### src/rtl/cursor_overlay_renderer_pkg.sv
// Shared constants and types for the TFT43 menu cursor overlay.
// Panel geometry, RGB565 colours, menu layout and period cursor indices.
package cursor_overlay_renderer_pkg;

  localparam int unsigned LCD_W     = 480;
  localparam int unsigned LCD_H     = 272;
  localparam int unsigned X_W       = 10;
  localparam int unsigned Y_W       = 9;
  localparam int unsigned COLOR_W   = 16;
  localparam int unsigned CURSOR_W  = 4;
  localparam int unsigned PERIODS_W = 3;
  localparam int unsigned ROW_W     = 4;

  localparam logic [COLOR_W-1:0] COLOR_BLACK  = 16'h0000;
  localparam logic [COLOR_W-1:0] CURSOR_COLOR = 16'hF800;
  localparam logic [COLOR_W-1:0] ACTIVE_COLOR = 16'h07E0;

  localparam int unsigned ZCURSOR_INDEX_PERIOD1 = 0;
  localparam int unsigned ZCURSOR_INDEX_PERIOD2 = 1;
  localparam int unsigned ZCURSOR_INDEX_PERIOD3 = 2;
  localparam int unsigned ZCURSOR_INDEX_PERIOD4 = 3;
  localparam int unsigned ZCURSOR_INDEX_PERIOD5 = 4;
  localparam int unsigned MAX_CURSOR_INDEX      = 10;

  localparam int unsigned NUM_ITEMS    = 11;
  localparam int unsigned ITEM_X0      = 400;
  localparam int unsigned ITEM_H       = 24;
  localparam int unsigned BORDER_W     = 2;
  localparam int unsigned BLINK_FRAMES = 30;
  localparam int unsigned MENU_H       = NUM_ITEMS * ITEM_H;

  // Stage-1 result carried to the colour select stage.
  typedef struct packed {
    logic               valid;
    logic               cursor_hit;
    logic               active_hit;
    logic [COLOR_W-1:0] bg;
  } stage1_t;

endpackage

### src/rtl/cursor_blink_timer.sv
// Frame-counted blink phase for the cursor border.
// Restarts in the visible phase on a cursor move or while disabled.
module cursor_blink_timer
  import cursor_overlay_renderer_pkg::*;
(
  input  logic clk,
  input  logic rst_n,
  input  logic en,
  input  logic frame_start,
  input  logic cursor_changed,
  output logic phase
);

  localparam int unsigned CNT_W = $clog2(BLINK_FRAMES);

  logic [CNT_W-1:0] cnt;

  always_ff @(posedge clk or negedge rst_n) begin
    if (!rst_n) begin
      cnt   <= '0;
      phase <= 1'b1;
    end else if (!en || cursor_changed) begin
      cnt   <= '0;
      phase <= 1'b1;
    end else if (frame_start) begin
      if (cnt == CNT_W'(BLINK_FRAMES - 1)) begin
        cnt   <= '0;
        phase <= ~phase;
      end else begin
        cnt <= cnt + CNT_W'(1);
      end
    end
  end

endmodule

### src/rtl/cursor_overlay_renderer.sv
// Two-stage pixel pipeline overlaying the menu cursor border and active-period fill.
// Menu state is shadowed per frame; the frame-start pixel bypasses to the live inputs.
module cursor_overlay_renderer
  import cursor_overlay_renderer_pkg::*;
(
  input  logic                 clk,
  input  logic                 rst_n,
  input  logic                 en,
  input  logic [CURSOR_W-1:0]  iCursor_Index,
  input  logic [PERIODS_W-1:0] iActive_Periods_Num,
  input  logic                 iFrame_Start,
  input  logic                 iPixel_Valid,
  input  logic [X_W-1:0]       iPixel_X,
  input  logic [Y_W-1:0]       iPixel_Y,
  input  logic [COLOR_W-1:0]   iBg_Color,
  output logic                 oPixel_Valid,
  output logic [COLOR_W-1:0]   oPixel_Color,
  output logic                 oBlink_Phase
);

  logic [CURSOR_W-1:0]  shadow_cursor;
  logic [PERIODS_W-1:0] shadow_periods;
  logic [CURSOR_W-1:0]  eff_cursor;
  logic [PERIODS_W-1:0] eff_periods;
  logic                 cursor_changed;
  logic [ROW_W-1:0]     row;
  logic [Y_W-1:0]       row_base;
  logic [Y_W-1:0]       y_off;
  logic                 hit;
  logic                 border;
  logic                 blink_phase;
  stage1_t              s1_d;
  stage1_t              s1_q;

  // Frame-coherent menu state, cleared while the overlay is disabled.
  always_ff @(posedge clk or negedge rst_n) begin
    if (!rst_n) begin
      shadow_cursor  <= '0;
      shadow_periods <= '0;
    end else if (!en) begin
      shadow_cursor  <= '0;
      shadow_periods <= '0;
    end else if (iFrame_Start) begin
      shadow_cursor  <= iCursor_Index;
      shadow_periods <= iActive_Periods_Num;
    end
  end

  always_comb begin
    eff_cursor     = iFrame_Start ? iCursor_Index : shadow_cursor;
    eff_periods    = iFrame_Start ? iActive_Periods_Num : shadow_periods;
    cursor_changed = en && iFrame_Start && (iCursor_Index != shadow_cursor);
  end

  // Item row via a comparator chain against the item top edges.
  always_comb begin
    row      = '0;
    row_base = '0;
    for (int unsigned i = 1; i < NUM_ITEMS; i++) begin
      if (iPixel_Y >= Y_W'(i * ITEM_H)) begin
        row      = ROW_W'(i);
        row_base = Y_W'(i * ITEM_H);
      end
    end
  end

  always_comb begin
    y_off  = iPixel_Y - row_base;
    hit    = (iPixel_X >= X_W'(ITEM_X0)) && (iPixel_X < X_W'(LCD_W)) &&
             (iPixel_Y < Y_W'(MENU_H));
    border = (iPixel_X < X_W'(ITEM_X0 + BORDER_W)) ||
             (iPixel_X >= X_W'(LCD_W - BORDER_W)) ||
             (y_off < Y_W'(BORDER_W)) ||
             (y_off >= Y_W'(ITEM_H - BORDER_W));

    s1_d            = '0;
    s1_d.valid      = iPixel_Valid;
    s1_d.bg         = iBg_Color;
    s1_d.cursor_hit = en && hit && border && (row == ROW_W'(eff_cursor)) &&
                      (eff_cursor <= CURSOR_W'(MAX_CURSOR_INDEX));
    s1_d.active_hit = en && hit && (row == ROW_W'(eff_periods)) &&
                      (eff_periods <= PERIODS_W'(ZCURSOR_INDEX_PERIOD5));
  end

  always_ff @(posedge clk or negedge rst_n) begin
    if (!rst_n) begin
      s1_q <= '0;
    end else begin
      s1_q <= s1_d;
    end
  end

  // Stage 2: border beats fill beats background.
  always_ff @(posedge clk or negedge rst_n) begin
    if (!rst_n) begin
      oPixel_Valid <= 1'b0;
      oPixel_Color <= COLOR_BLACK;
    end else begin
      oPixel_Valid <= s1_q.valid;
      if (s1_q.cursor_hit && blink_phase) begin
        oPixel_Color <= CURSOR_COLOR;
      end else if (s1_q.active_hit) begin
        oPixel_Color <= ACTIVE_COLOR;
      end else begin
        oPixel_Color <= s1_q.bg;
      end
    end
  end

  cursor_blink_timer u_blink (
    .clk            (clk),
    .rst_n          (rst_n),
    .en             (en),
    .frame_start    (iFrame_Start),
    .cursor_changed (cursor_changed),
    .phase          (blink_phase)
  );

  assign oBlink_Phase = blink_phase;

endmodule

### config.mk
export PLATFORM = asap7
export DESIGN_NAME = cursor_overlay_renderer
export DESIGN_NICKNAME = d
export VERILOG_FILES = /design/src/rtl/cursor_overlay_renderer_pkg.sv /design/src/rtl/cursor_blink_timer.sv /design/src/rtl/cursor_overlay_renderer.sv
export SDC_FILE = /design/constraint.sdc
export NUM_CORES = 1
export LEC_CHECK = 0
export BUFFER_PORTS_ARGS = -buffer_cell BUFx4_ASAP7_75t_R
export CORE_MARGIN = 1.5
export CORE_UTILIZATION = 56
export CORNER = BC
export CTS_BUF_LIST = BUFx4_ASAP7_75t_R BUFx8_ASAP7_75t_R
export CTS_CLUSTER_DIAMETER = 50
export CTS_CLUSTER_SIZE = 14
export DETAILED_ROUTE_END_ITERATION = 8
export PLACE_DENSITY = 0.83
export SKIP_LAST_GASP = 1
export SLEW_MARGIN = 20
export SYNTH_ARGS = -nofsm -noshare
export SYNTH_HDL_FRONTEND = slang
export SYNTH_HIERARCHICAL = 1
export SYNTH_MINIMUM_KEEP_SIZE = 0
export SYNTH_SLANG_ARGS = --single-unit
### constraint.sdc
# times in ps, capacitances in fF
create_clock -name clk -period 210 [get_ports clk]
set_input_delay 0 -clock clk [delete_from_list [all_inputs] [get_ports clk]]
set_output_delay 0 -clock clk [all_outputs]
set_load 2 [all_outputs]
* Word level (Yosys, flattened, before mapping)
Cells that the tools add are included.
** Word-level totals
- Flip-flop bits (word level) :: 49
- Bits of input ports :: 47
- Logic and storage cells :: 87
** Cells by class
- Add/subtract/negate cells :: 2
- Order comparisons :: 19
- Equal/unequal tests :: 4
- Mux-type cells :: 32
- Bitwise logic cells :: 1
- Reduce and logical (&&, ||, !) cells :: 19
** Operator list (number)
- 9-bit two-way mux :: 9
- 9-bit by 8-bit >= comparator with 1-bit output (second input constant) :: 5
- 4-bit two-way mux :: 11
- 16-bit two-way mux :: 2
- 9-bit by 7-bit >= comparator with 1-bit output (second input constant) :: 3
- 10-bit by 9-bit >= comparator with 1-bit output (second input constant) :: 2
- 10-bit by 9-bit less-than comparator with 1-bit output (second input constant) :: 2
- 5-bit two-way mux :: 4
- 9-bit by 5-bit >= comparator with 1-bit output (second input constant) :: 2
- 1-bit logical AND :: 11
- 9-bit by 6-bit >= comparator with 1-bit output (second input constant) :: 1
- 9-bit by 2-bit less-than comparator with 1-bit output (second input constant) :: 1
- 9-bit less-than comparator (second input constant) :: 1
- 9-bit subtractor :: 1
- 3-bit two-way mux :: 2
- 5-bit by 1-bit adder with 5-bit output (second input constant) :: 1
- 5-bit == test (second input constant) :: 1
- 4-bit by 3-bit == test with 1-bit output :: 1
- 4-bit == test :: 1
- 4-bit less-or-equal comparator (second input constant) :: 1
- 1-bit logical OR :: 4
- 1-bit two-way mux :: 4
- 4-bit != test :: 1
- 2-bit nonzero test :: 2
- other kinds (4) :: 4

* Longest topological paths before layout
Gate-level depths: netlist of the first run.
- Word-level depth :: 18
- Depth in mapped cells :: 7
- Mapped depth without buffers :: 7

* By module
Netlist of the first run, hierarchy kept.
** By module, submodules not included
- cursor_overlay_renderer :: instances 1, cells each 199, area each 31.318 um^2, seq. area each 16.300 um^2
- cursor_blink_timer :: instances 1, cells each 36, area each 4.957 um^2, seq. area each 2.274 um^2

* Worst setup path before layout of the first run
No wires, ideal clock.
- Path type :: reg-to-reg
- Start point :: register shadow_cursor[1]
- End point :: register u_blink.cnt[1]
- Arrival time :: 173.7 ps
- Data required time :: 195.4 ps
- Slack :: 21.7 ps
- Stages on the path, launching flop included :: 8
- Cell sequence :: DFFASRHQNx1 > XNOR2x2 > OR4x1 > AND3x1 > INVx1 > AND2x2 > AND5x1 > AO21x2
** Between the ends
- Word-level cells in the longest chain between the ends :: 4
- Elaborated cells on any way between the ends :: 5
- Those cells by class :: eq/ne: 1; mux: 1; reduce/logical: 3
** Ends and longest elaborated chain
- start: declaration :: RTL line cursor_overlay_renderer.sv:21 : logic [CURSOR_W-1:0] shadow_cursor;
- start signal: assignment :: RTL line cursor_overlay_renderer.sv:44 : shadow_cursor <= iCursor_Index;
- 4-bit != test (*) :: RTL line cursor_overlay_renderer.sv:52 : cursor_changed = en && iFrame_Start && (iCursor_Index != shadow_cursor);
- 1-bit logical AND (*) :: RTL line cursor_overlay_renderer.sv:52
- net cursor_changed :: RTL line cursor_overlay_renderer.sv:25 : logic cursor_changed;
- 1-bit logical OR (*) :: RTL line cursor_blink_timer.sv:22 : end else if (!en || cursor_changed) begin
- 5-bit two-way mux or 2-bit nonzero test (tied branches)
- end signal: assignment :: RTL line cursor_blink_timer.sv:30 : cnt <= cnt + CNT_W'(1);
- end: declaration :: RTL line cursor_blink_timer.sv:16 : logic [CNT_W-1:0] cnt;
The timed path passes the listed nets; every way through them passes the cells marked *.
A chain may end at the register's enable or synchronous reset.

* Worst setup path after layout of the first run
Same ends and word-level chain as after synthesis.

==> results of run 1 <==
-- worst max-delay path by stage --
stage | start | end
final | shadow_cursor[1] | u_blink/cnt[1]
after floorplan | shadow_cursor[1] | u_blink/cnt[1]
after detailed placement | shadow_cursor[1] | u_blink/cnt[1]
after global placement | shadow_cursor[1] | u_blink/cnt[1]
after global routing | shadow_cursor[1] | u_blink/cnt[1]
after CTS | shadow_cursor[1] | u_blink/cnt[1]
-- cells in the mapped netlist, types with 3 or more instances --
cell | n | area, sq um
OR5x1 | 3 | 0.350
AOI221x1 | 3 | 0.612
BUFx6f | 3 | 0.437
AND4x1 | 4 | 0.408
OR4x1 | 3 | 0.306
OA211x2 | 7 | 0.816
AND2x2 | 8 | 0.700
BUFx3 | 3 | 0.262
OR3x1 | 4 | 0.350
OAI21x1 | 4 | 0.467
AO21x1 | 13 | 1.14
DFFASRHQNx1 | 49 | 18.6
INVx1 | 37 | 1.62
XNOR2x2 | 5 | 0.802
AOI21x1 | 8 | 0.933
NOR2x1 | 11 | 0.962
OA21x2 | 13 | 1.33
INVx2 | 4 | 0.233
NAND2x1 | 14 | 1.22
AND3x1 | 9 | 0.787
NAND3x1 | 4 | 0.642
-- cell usage in the layout, fill, tap and decap left out, drive strengths merged, types with 3 or more instances in the layout --
cell type  instances
OR3                4
NOR2              11
AND3               9
AOI221             3
NAND2             15
OA211              7
NAND3              4
AO21              15
AND4               4
DFFASRHQN         49
OAI21              4
OR5                3
BUF              158
AND2               8
AOI21              8
TIEHI             49
OR4                3
OA21              13
XNOR2              5
INV               45
-- power groups by stage --
stage	Sequential [mW]	Clock (mW)	Combinational (mW)
final	0.286	0.204	0.185
after global routing	0.287	0.213	0.193
after CTS	0.286	0.202	0.182
after detailed placement	0.293	0	0.147
after global placement	0.293	0	0.145
after floorplan	0.293	0	0.0923
-- kinds of logic after synthesis --
kind of cell	count (synthesis)
AND/OR/NAND/NOR	67
AO/OA/AOI/OAI	59
buffers and inverters	52
flip-flops	49
XOR/XNOR	5
other	2
adder cells (fa/ha/maj)	1
-- worst max-delay path: cells and delay by family (launching register included) --
family                    cells  cell delay, ps
and+or+nand+nor               4              90
AOI/OAI and AO/OA             1              13
xor gates and xnor gates      1              27
buffers and inverters         1               5
DFF                           1              49
-- area by class of cell --
cell class	count	area, sq um
flip-flops and latches	49	18.6
inverters	43	2.03
multi-input cells	132	14.6
tie cells	49	2.14
clock buffers	6	0.685
repair buffers	152	12.9
fillers	254	9.75
well taps	58	1.69
clock inverters	2	0.160
-- state kept, by name, summed over array words and instances, names as in the netlist --
| register | flops |
|---|---|
| s1_q | 19 |
| oPixel_Color | 16 |
| oPixel_Valid | 1 |
| u_blink/cnt | 5 |
| u_blink/phase | 1 |
| shadow_cursor | 4 |
| shadow_periods | 3 |
-- metal layers --
metal	part of all wire (%)	vias up
M5	5.9	0
M7	0	-
M6	0	0
M2	33	1595
M1	-	1128
M3	54	186
M4	7.8	39
-- stage by stage --
stage / hold slack (ps) / cells / util (%) / worst slack [ps]
detailed placement: 6.32 / 395 / 72.8 / 16.7
finish: 1.93 / 491 / 84.4 / 12.3
floorplan: -25.8 / 282 / - / 21.7
global route: 2.20 / 491 / 84.4 / 5.69
global placement: 6.27 / 395 / 72.8 / 18.7
CTS: 1.07 / 490 / 84.3 / 12.9
-- timing repair --
| action | CTS | global route |
|---|---|---|
| hold endpoints to repair | 80 | 1 |
| hold buffers | 87 | 1 |
| gates resized for setup | 0 | 0 |
==> metrics.txt, run 1 <==
Ports=65; Congestion Overflow GR=0; synth-to-layout area growth=45.6%; initial core utilization=58.0%; Pleak=25.9 nW; status=complete, no violations; max-cap violations=0; Switch Pwr=0.212 mW; Min Clock Period, post-route=198 ps; Finished Cell Area=52.8 sq um; Hold WC Path Type=in -> reg; clk sinks=49; P_int=0.464 mW; Clock power frac=30.2%; Hold Path Origin=iCursor_Index[2]; wire per inst=1.61 um; most used routing layer=M3; r2r worst-path depth=7; CP Max Fanout=6; Critical Path AT=230 ps; Setup crit end kind=flip-flop; die area=122 sq um; CP Launch Type=flip-flop; crit path kind=reg -> reg; Post-Syn Area=36.3 sq um; largest family of logic cells by synthesized area=compound AO/OA/AOI/OAI gates; Sw Ratio=31.4%; asr flop ratio synth=100%; Pins Over Slew Limit=0; slew at the pin closest to its max-slew limit=160 ps; WHS Path Cells=5; CTS Buffer Depth=2; DR DRC count=0; core area=62.6 sq um; overall power=0.676 mW; Reg power frac=42.4%; Hold Path Sink=shadow_cursor[2]; reg-to-reg setup timing slack=12 ps; M3 Use GR=17.9%; DR WL M4=62 um; Routed M3 length=424 um; Critical Path Max Stage Delay=49 ps; power per cell area=12800 nW/um^2; XOR/XNOR share of the synthesized area=2.21%; Post-Synthesis Cells=235; most used flip-flop cell after synthesis=DFFASRHQNx1; post-synthesis compound-gate area fraction=19.5%; Port Buffers=62; Worst-Skew Late Latency=44 ps; post-synthesis simple-gate area fraction=18.2%; CTS tree=built; Final TNS setup=0 ps; First-pass DRT Iterations=3; placed inst area=45.6 sq um; peak supply drop=4.15 mV; max_slew headroom=50.0%; unique cell type count in the Yosys netlist=39; CTS buffer count=5; Total Wirelength=792 um; Critical R2R Launch=shadow_cursor[1]; CTS H-tree depth=2; M4 Use GR=1.76%; Worst Clk Skew=3.18 ps; synthesized flop and latch total=49; Final nets=479; n_diodes=0; Mapped Avg Cell Area=0.154 sq um; drt initial violations=47; RSZ-0062 raised after global routing=no; Adder-Cell Fraction of Synth Area=0.362%; vias in the first global route=2852; All-Layer GR Usage=8.08%; Setup Viol. Count Final=0; Slowest-stage cell, CP=DFFASRHQNx1; Setup Buffers After CTS=0; Comb pwr share=27.4%; largest net degree at the start of global routing=50; share of layout cells above drive strength 1=48.3%; Req. time, crit path=242 ps; vias=2948; Die Ht=11.0 um; width of the die=11.0 um; worst-path cell chain=XNOR2x2, OR4x1, AND3x1, INVx1, AND2x2, AND5x1, AO21x2; M2 Resource Use GR=16.1%; vias per cell=6.00; clock root buffer=BUFx4; register area share after synthesis=51.2%; Final Hold Viols=0; gpl congestion=0.507; remaining antenna violation count=0; FP Rows=29; Worst-path clk slew=22 ps; first-pass GRT wire length=1310 um; Final HPWL DP=493 um; Synth Warn #=33; period utilisation layout=94.1%; M2 Routed Length=258 um; reg2reg end=u_blink/cnt[1]; highest clock rate=5060 MHz
Note: power is estimated with default switching activity, not from simulation.
==> inputs of run 2 (changes only) <==
--- a/config.mk
+++ b/config.mk
@@ -6,6 +6,7 @@
 export NUM_CORES = 1
 export LEC_CHECK = 0
 export BUFFER_PORTS_ARGS = -buffer_cell BUFx4_ASAP7_75t_R
+export CORE_ASPECT_RATIO = 0.7
 export CORE_MARGIN = 1.5
 export CORE_UTILIZATION = 56
 export CORNER = BC
==> metrics.txt, run 2 (synthesis gave the netlist of run 1 again) <==
Die Ht=9.73 um; largest net degree at the start of global routing=50; clk sinks=49; slew at the pin closest to its max-slew limit=171 ps; All-Layer GR Usage=8.06%; Total Wirelength=789 um; gpl congestion=0.505; CTS Hold Bufs=87; placed inst area=45.3 sq um; r2r worst-path depth=7; overall power=0.659 mW; Hold WC Path Type=in -> reg; Congestion Overflow GR=0; Critical Path AT=227 ps; status=complete, no violations; Sw Ratio=32.5%; M2 Routed Length=270 um; Resized cells post-CTS=0; DR DRC count=0; Final TNS setup=0 ps; P_int=0.445 mW; Setup Viol. Count Final=0; remaining antenna violation count=0; Worst-path clk slew=20 ps; core area=61.9 sq um; Comb pwr share=28.1%; initial core utilization=58.6%; CP Launch Type=flip-flop; vias per cell=6.03; Pleak=25.8 nW; first-pass GRT wire length=1320 um; Filler Cells Inserted=281; Pins Over Slew Limit=0; drt initial violations=88; Switch Pwr=0.214 mW; First-pass DRT Iterations=3; synth-to-layout area growth=44.9%; max FFs per register=19; final core utilization=84.9%; crit path kind=reg -> reg; Worst Clk Skew=3.30 ps; CTS tree=built; Critical R2R Launch=shadow_cursor[1]; Reg power frac=43.4%; max_slew headroom=46.5%; wire per inst=1.64 um; highest clock rate=5120 MHz; Req. time, crit path=242 ps; WHS Path Cells=4; power per cell area=12500 nW/um^2; vias in the first global route=2829; Setup Buffers After CTS=0; die area=123 sq um; Clock power frac=28.6%; CTS H-tree depth=2; clock root buffer=BUFx4; Finished Cell Area=52.6 sq um; share of layout cells above drive strength 1=48.1%; Hold Path Origin=iCursor_Index[3]; Final Hold Viols=0; peak supply drop=4.65 mV; most frequent cells in the layout=BUFx2 (87), BUFx4 (67), DFFASRHQNx1 (49), TIEHIx1 (49), INVx1 (37); Largest regs=s1_q: 19 flops, oPixel_Color: 16 flops, u_blink/cnt: 5 flops; n_diodes=0; CP Max Fanout=6; RSZ-0062 raised after global routing=no; CTS buffer count=5; most common cell after layout, fill and taps aside=BUFx2; vias=2896; FP Rows=24; Biggest register=s1_q; crit path from=shadow_cursor[1]; DR WL M4=72 um; Final HPWL DP=518 um; Routed M3 length=402 um; Ports=65; Min Clock Period, post-route=195 ps; Setup crit end kind=flip-flop; Worst-Skew Late Latency=44 ps; period utilisation layout=93.0%; width of the die=12.6 um; CTS Buffer Depth=2; Port Buffers=62; max-cap violations=0; Final nets=478
run 2: cell count changes in the layout (fill, tap and decap cells not counted):
cell          change
BUFx2             -1
BUFx8             -1
CKINVDCx5p33      +1
INVx2             +1
INVx4             -1
run 2: per-stage QoR:
step	cells	worst slack (ps)	hold WS [ps]
2_1_floorplan	282	21.7	-25.8
3_3_place_gp	385	19.2	6.28
3_5_place_dp	385	17.1	6.30
4_1_cts	480	14.9	0.528
5_1_grt	480	11.7	0.482
6_report	480	14.7	1.19
run 2: worst paths after layout:
kind | to | slack, ps
setup / recovery | u_blink/cnt[1] | 15
hold reg to reg | oPixel_Valid | 32
min in group asynchronous | s1_q[18] | 3
setup reg to reg | u_blink/cnt[1] | 15
max in group asynchronous | u_blink/phase | 143
hold / removal | shadow_cursor[3] | 1
run 2: final cells by class:
cell class | count | area (sq um) | area share (%)
clock buffers | 5 | 0.510 | 0.971
clock inverters | 3 | 0.452 | 0.860
inverters | 43 | 2.03 | 3.85
multi-input cells | 132 | 14.6 | 27.8
flip-flops and latches | 49 | 18.6 | 35.3
well taps | 48 | 1.40 | 2.66
tie cells | 49 | 2.14 | 4.08
repair buffers | 151 | 12.8 | 24.4
run 2: critical path, cell delays in order (launching register included):
cell         delay, ps
DFFASRHQNx1         48
XNOR2x2             27
OR4x1               25
AND3x1              13
INVx1                5
AND2x2              20
AND5x1              31
AO21x2              13
run 2: per-layer routing:
metal	global-route usage (%)	vias up	share of wire (%)
M1	-	1126	-
M4	2.77	36	9.1
M3	17.2	174	51
M7	0	-	0
M5	2.81	0	5.4
M6	0	0	0
M2	16.3	1560	34
run 2: power groups by stage:
stage / Combinational, mW / Clock, mW / Sequential (mW)
6_report: 0.185 / 0.188 / 0.286
2_1_floorplan: 0.0923 / 0 / 0.293
3_5_place_dp: 0.147 / 0 / 0.293
3_3_place_gp: 0.145 / 0 / 0.293
4_1_cts: 0.182 / 0.187 / 0.286
5_1_grt: 0.193 / 0.198 / 0.287
==> inputs of run 3 (changes only) <==
--- a/config.mk
+++ b/config.mk
@@ -5,6 +5,7 @@
 export SDC_FILE = /design/constraint.sdc
 export NUM_CORES = 1
 export LEC_CHECK = 0
+export ABC_CLOCK_PERIOD_IN_PS = 210
 export BUFFER_PORTS_ARGS = -buffer_cell BUFx4_ASAP7_75t_R
 export CORE_ASPECT_RATIO = 0.7
 export CORE_MARGIN = 1.5
@@ -16,7 +17,7 @@
 export DETAILED_ROUTE_END_ITERATION = 8
 export PLACE_DENSITY = 0.83
 export SKIP_LAST_GASP = 1
-export SLEW_MARGIN = 20
+export SLEW_MARGIN = 0
 export SYNTH_ARGS = -nofsm -noshare
 export SYNTH_HDL_FRONTEND = slang
 export SYNTH_HIERARCHICAL = 1
==> constraint.sdc (replaced) <==
# times in ps, capacitances in fF
create_clock -name clk -period 210 [get_ports clk]
set_input_delay 42 -clock clk [delete_from_list [all_inputs] [get_ports clk]]
set_output_delay 42 -clock clk [all_outputs]
set_load 2 [all_outputs]
==> metrics.txt, run 3 (synthesis gave the netlist of run 1 again) <==
most frequent cells in the layout=BUFx4 (68), DFFASRHQNx1 (49), TIEHIx1 (49), INVx1 (37), BUFx2 (16); Final TNS setup=0 ps; vias in the first global route=2257; M3 Use GR=11.2%; Setup Viol. Count Final=0; CTS tree=built; reg-to-reg setup timing slack=20 ps; Worst-Skew Late Latency=43 ps; drt initial violations=61; Die Ht=9.73 um; final cell count without fillers=413; wire per inst=1.57 um; most common cell after layout, fill and taps aside=BUFx4; overall power=0.630 mW; Setup Buffers After CTS=0; crit path kind=reg -> reg; Min Clock Period, post-route=190 ps; M2 Routed Length=231 um; CP Max Fanout=3; All-Layer GR Usage=6.23%; die area=123 sq um; Port Buffers=62; M2 Resource Use GR=14.0%; vias per cell=6.07; Total Wirelength=649 um; remaining antenna violation count=0; CTS buffer count=5; Worst Clk Skew=2.67 ps; core area=61.9 sq um; slew at the pin closest to its max-slew limit=99.3 ps; Congestion Overflow GR=0; initial core utilization=58.6%; clock root buffer=BUFx4; CTS H-tree depth=2; Final Hold Viols=0; dpl cells=389; M4 Use GR=2.55%; width of the die=12.6 um; Largest regs=s1_q: 19 flops, oPixel_Color: 16 flops, u_blink/cnt: 5 flops; n_diodes=0; Final nets=411; FP Rows=24; period utilisation layout=90.7%; Ports=65; DR DRC count=0; highest clock rate=5250 MHz; gpl congestion=0.498; Biggest register=s1_q; Final HPWL DP=509 um; first-pass GRT wire length=1030 um; Req. time, crit path=241 ps; status=complete, no violations; largest net degree at the start of global routing=50; Pins Over Slew Limit=0; peak supply drop=4.47 mV; vias=2508; CTS Buffer Depth=2; Setup crit end kind=flip-flop; clk sinks=49; Pleak=22.9 nW; share of layout cells above drive strength 1=38.6%; CP Launch Type=flip-flop; placed inst area=45.6 sq um; Hold WC Path Type=in -> reg; max FFs per register=19; max-cap violations=0; Finished Cell Area=47.6 sq um; most used routing layer=M2; Routed M3 length=306 um; Resized cells post-CTS=0; max_slew headroom=69.0%; DR WL M4=68 um; Filler Cells Inserted=310; First-pass DRT Iterations=2; synth-to-layout area growth=31.1%; Critical Path AT=222 ps; power per cell area=13200 nW/um^2; Worst-path clk slew=22 ps; RSZ-0062 raised after global routing=no
run 3: cell count changes in the layout (fill, tap and decap cells not counted):
cell,previous run,this run
BUFx4,67,68
INVx5,1,2
INVx3,2,1
BUFx3,2,6
CKINVDCx5p33,1,0
BUFx2,87,16
run 3: power breakdown:
| part | internal, mW | total (mW) | switching, mW |
|---|---|---|---|
| registers | 0.278 | 0.286 | 0.00807 |
| logic | 0.0809 | 0.156 | 0.0753 |
| clock network | 0.0742 | 0.188 | 0.113 |
run 3: worst paths after layout:
path / start / endpoint / depth (start not counted)
setup / recovery: shadow_cursor[1] / u_blink/cnt[1] / 7
hold / removal: iBg_Color[9] / s1_q[9] / 1
setup reg to reg: shadow_cursor[1] / u_blink/cnt[1] / 7
hold reg to reg: s1_q[18] / oPixel_Valid / 1
max in group asynchronous: rst_n / u_blink/phase / 1
min in group asynchronous: rst_n / u_blink/cnt[0] / 1
run 3: worst max-delay path, cell delays in order, from the launching register on:
cell and delay [ps]:
DFFASRHQNx1 49, XNOR2x2 27, OR4x1 25, AND3x1 13, INVx1 5, AND2x2 16, AND5x1 30, AO21x2 13
run 3: what timing repair did:
item,4_1_cts,5_1_grt
endpoints found under the setup margin,0,0
hold buffers,1,15
endpoints found under the hold margin,1,15
run 3: cell type report:
class,count,area (sq um),area share (%)
Timing Repair Buffer,84,8.02,16.9
Inverter,43,2.03,4.26
Sequential cell,49,18.6,39.1
Tie cell,49,2.14,4.51
Clock buffer,6,0.612,1.29
Tap cell,48,1.40,2.94
Clock inverter,2,0.160,0.337
Multi-Input combinational cell,132,14.6,30.7
run 3: metrics by stage:
stage / setup slack [ps] / util [%] / hold WS [ps]
final: 19.5 / 76.8 / 1.06
after detailed placement: 5.10 / 73.7 / 31.3
after global routing: 16.2 / 76.8 / -0.297
after CTS: 19.9 / 75.0 / 0.341
after global placement: 8.20 / 73.7 / 31.3
after floorplan: 21.7 / - / 16.2
run 3: layer usage:
metal  vias up  part of all wire (%)
M1         992                     -
M2        1317                    36
M3         161                    47
M4          38                    10
M5           0                   6.6
M6           0                     0
M7           -                     0
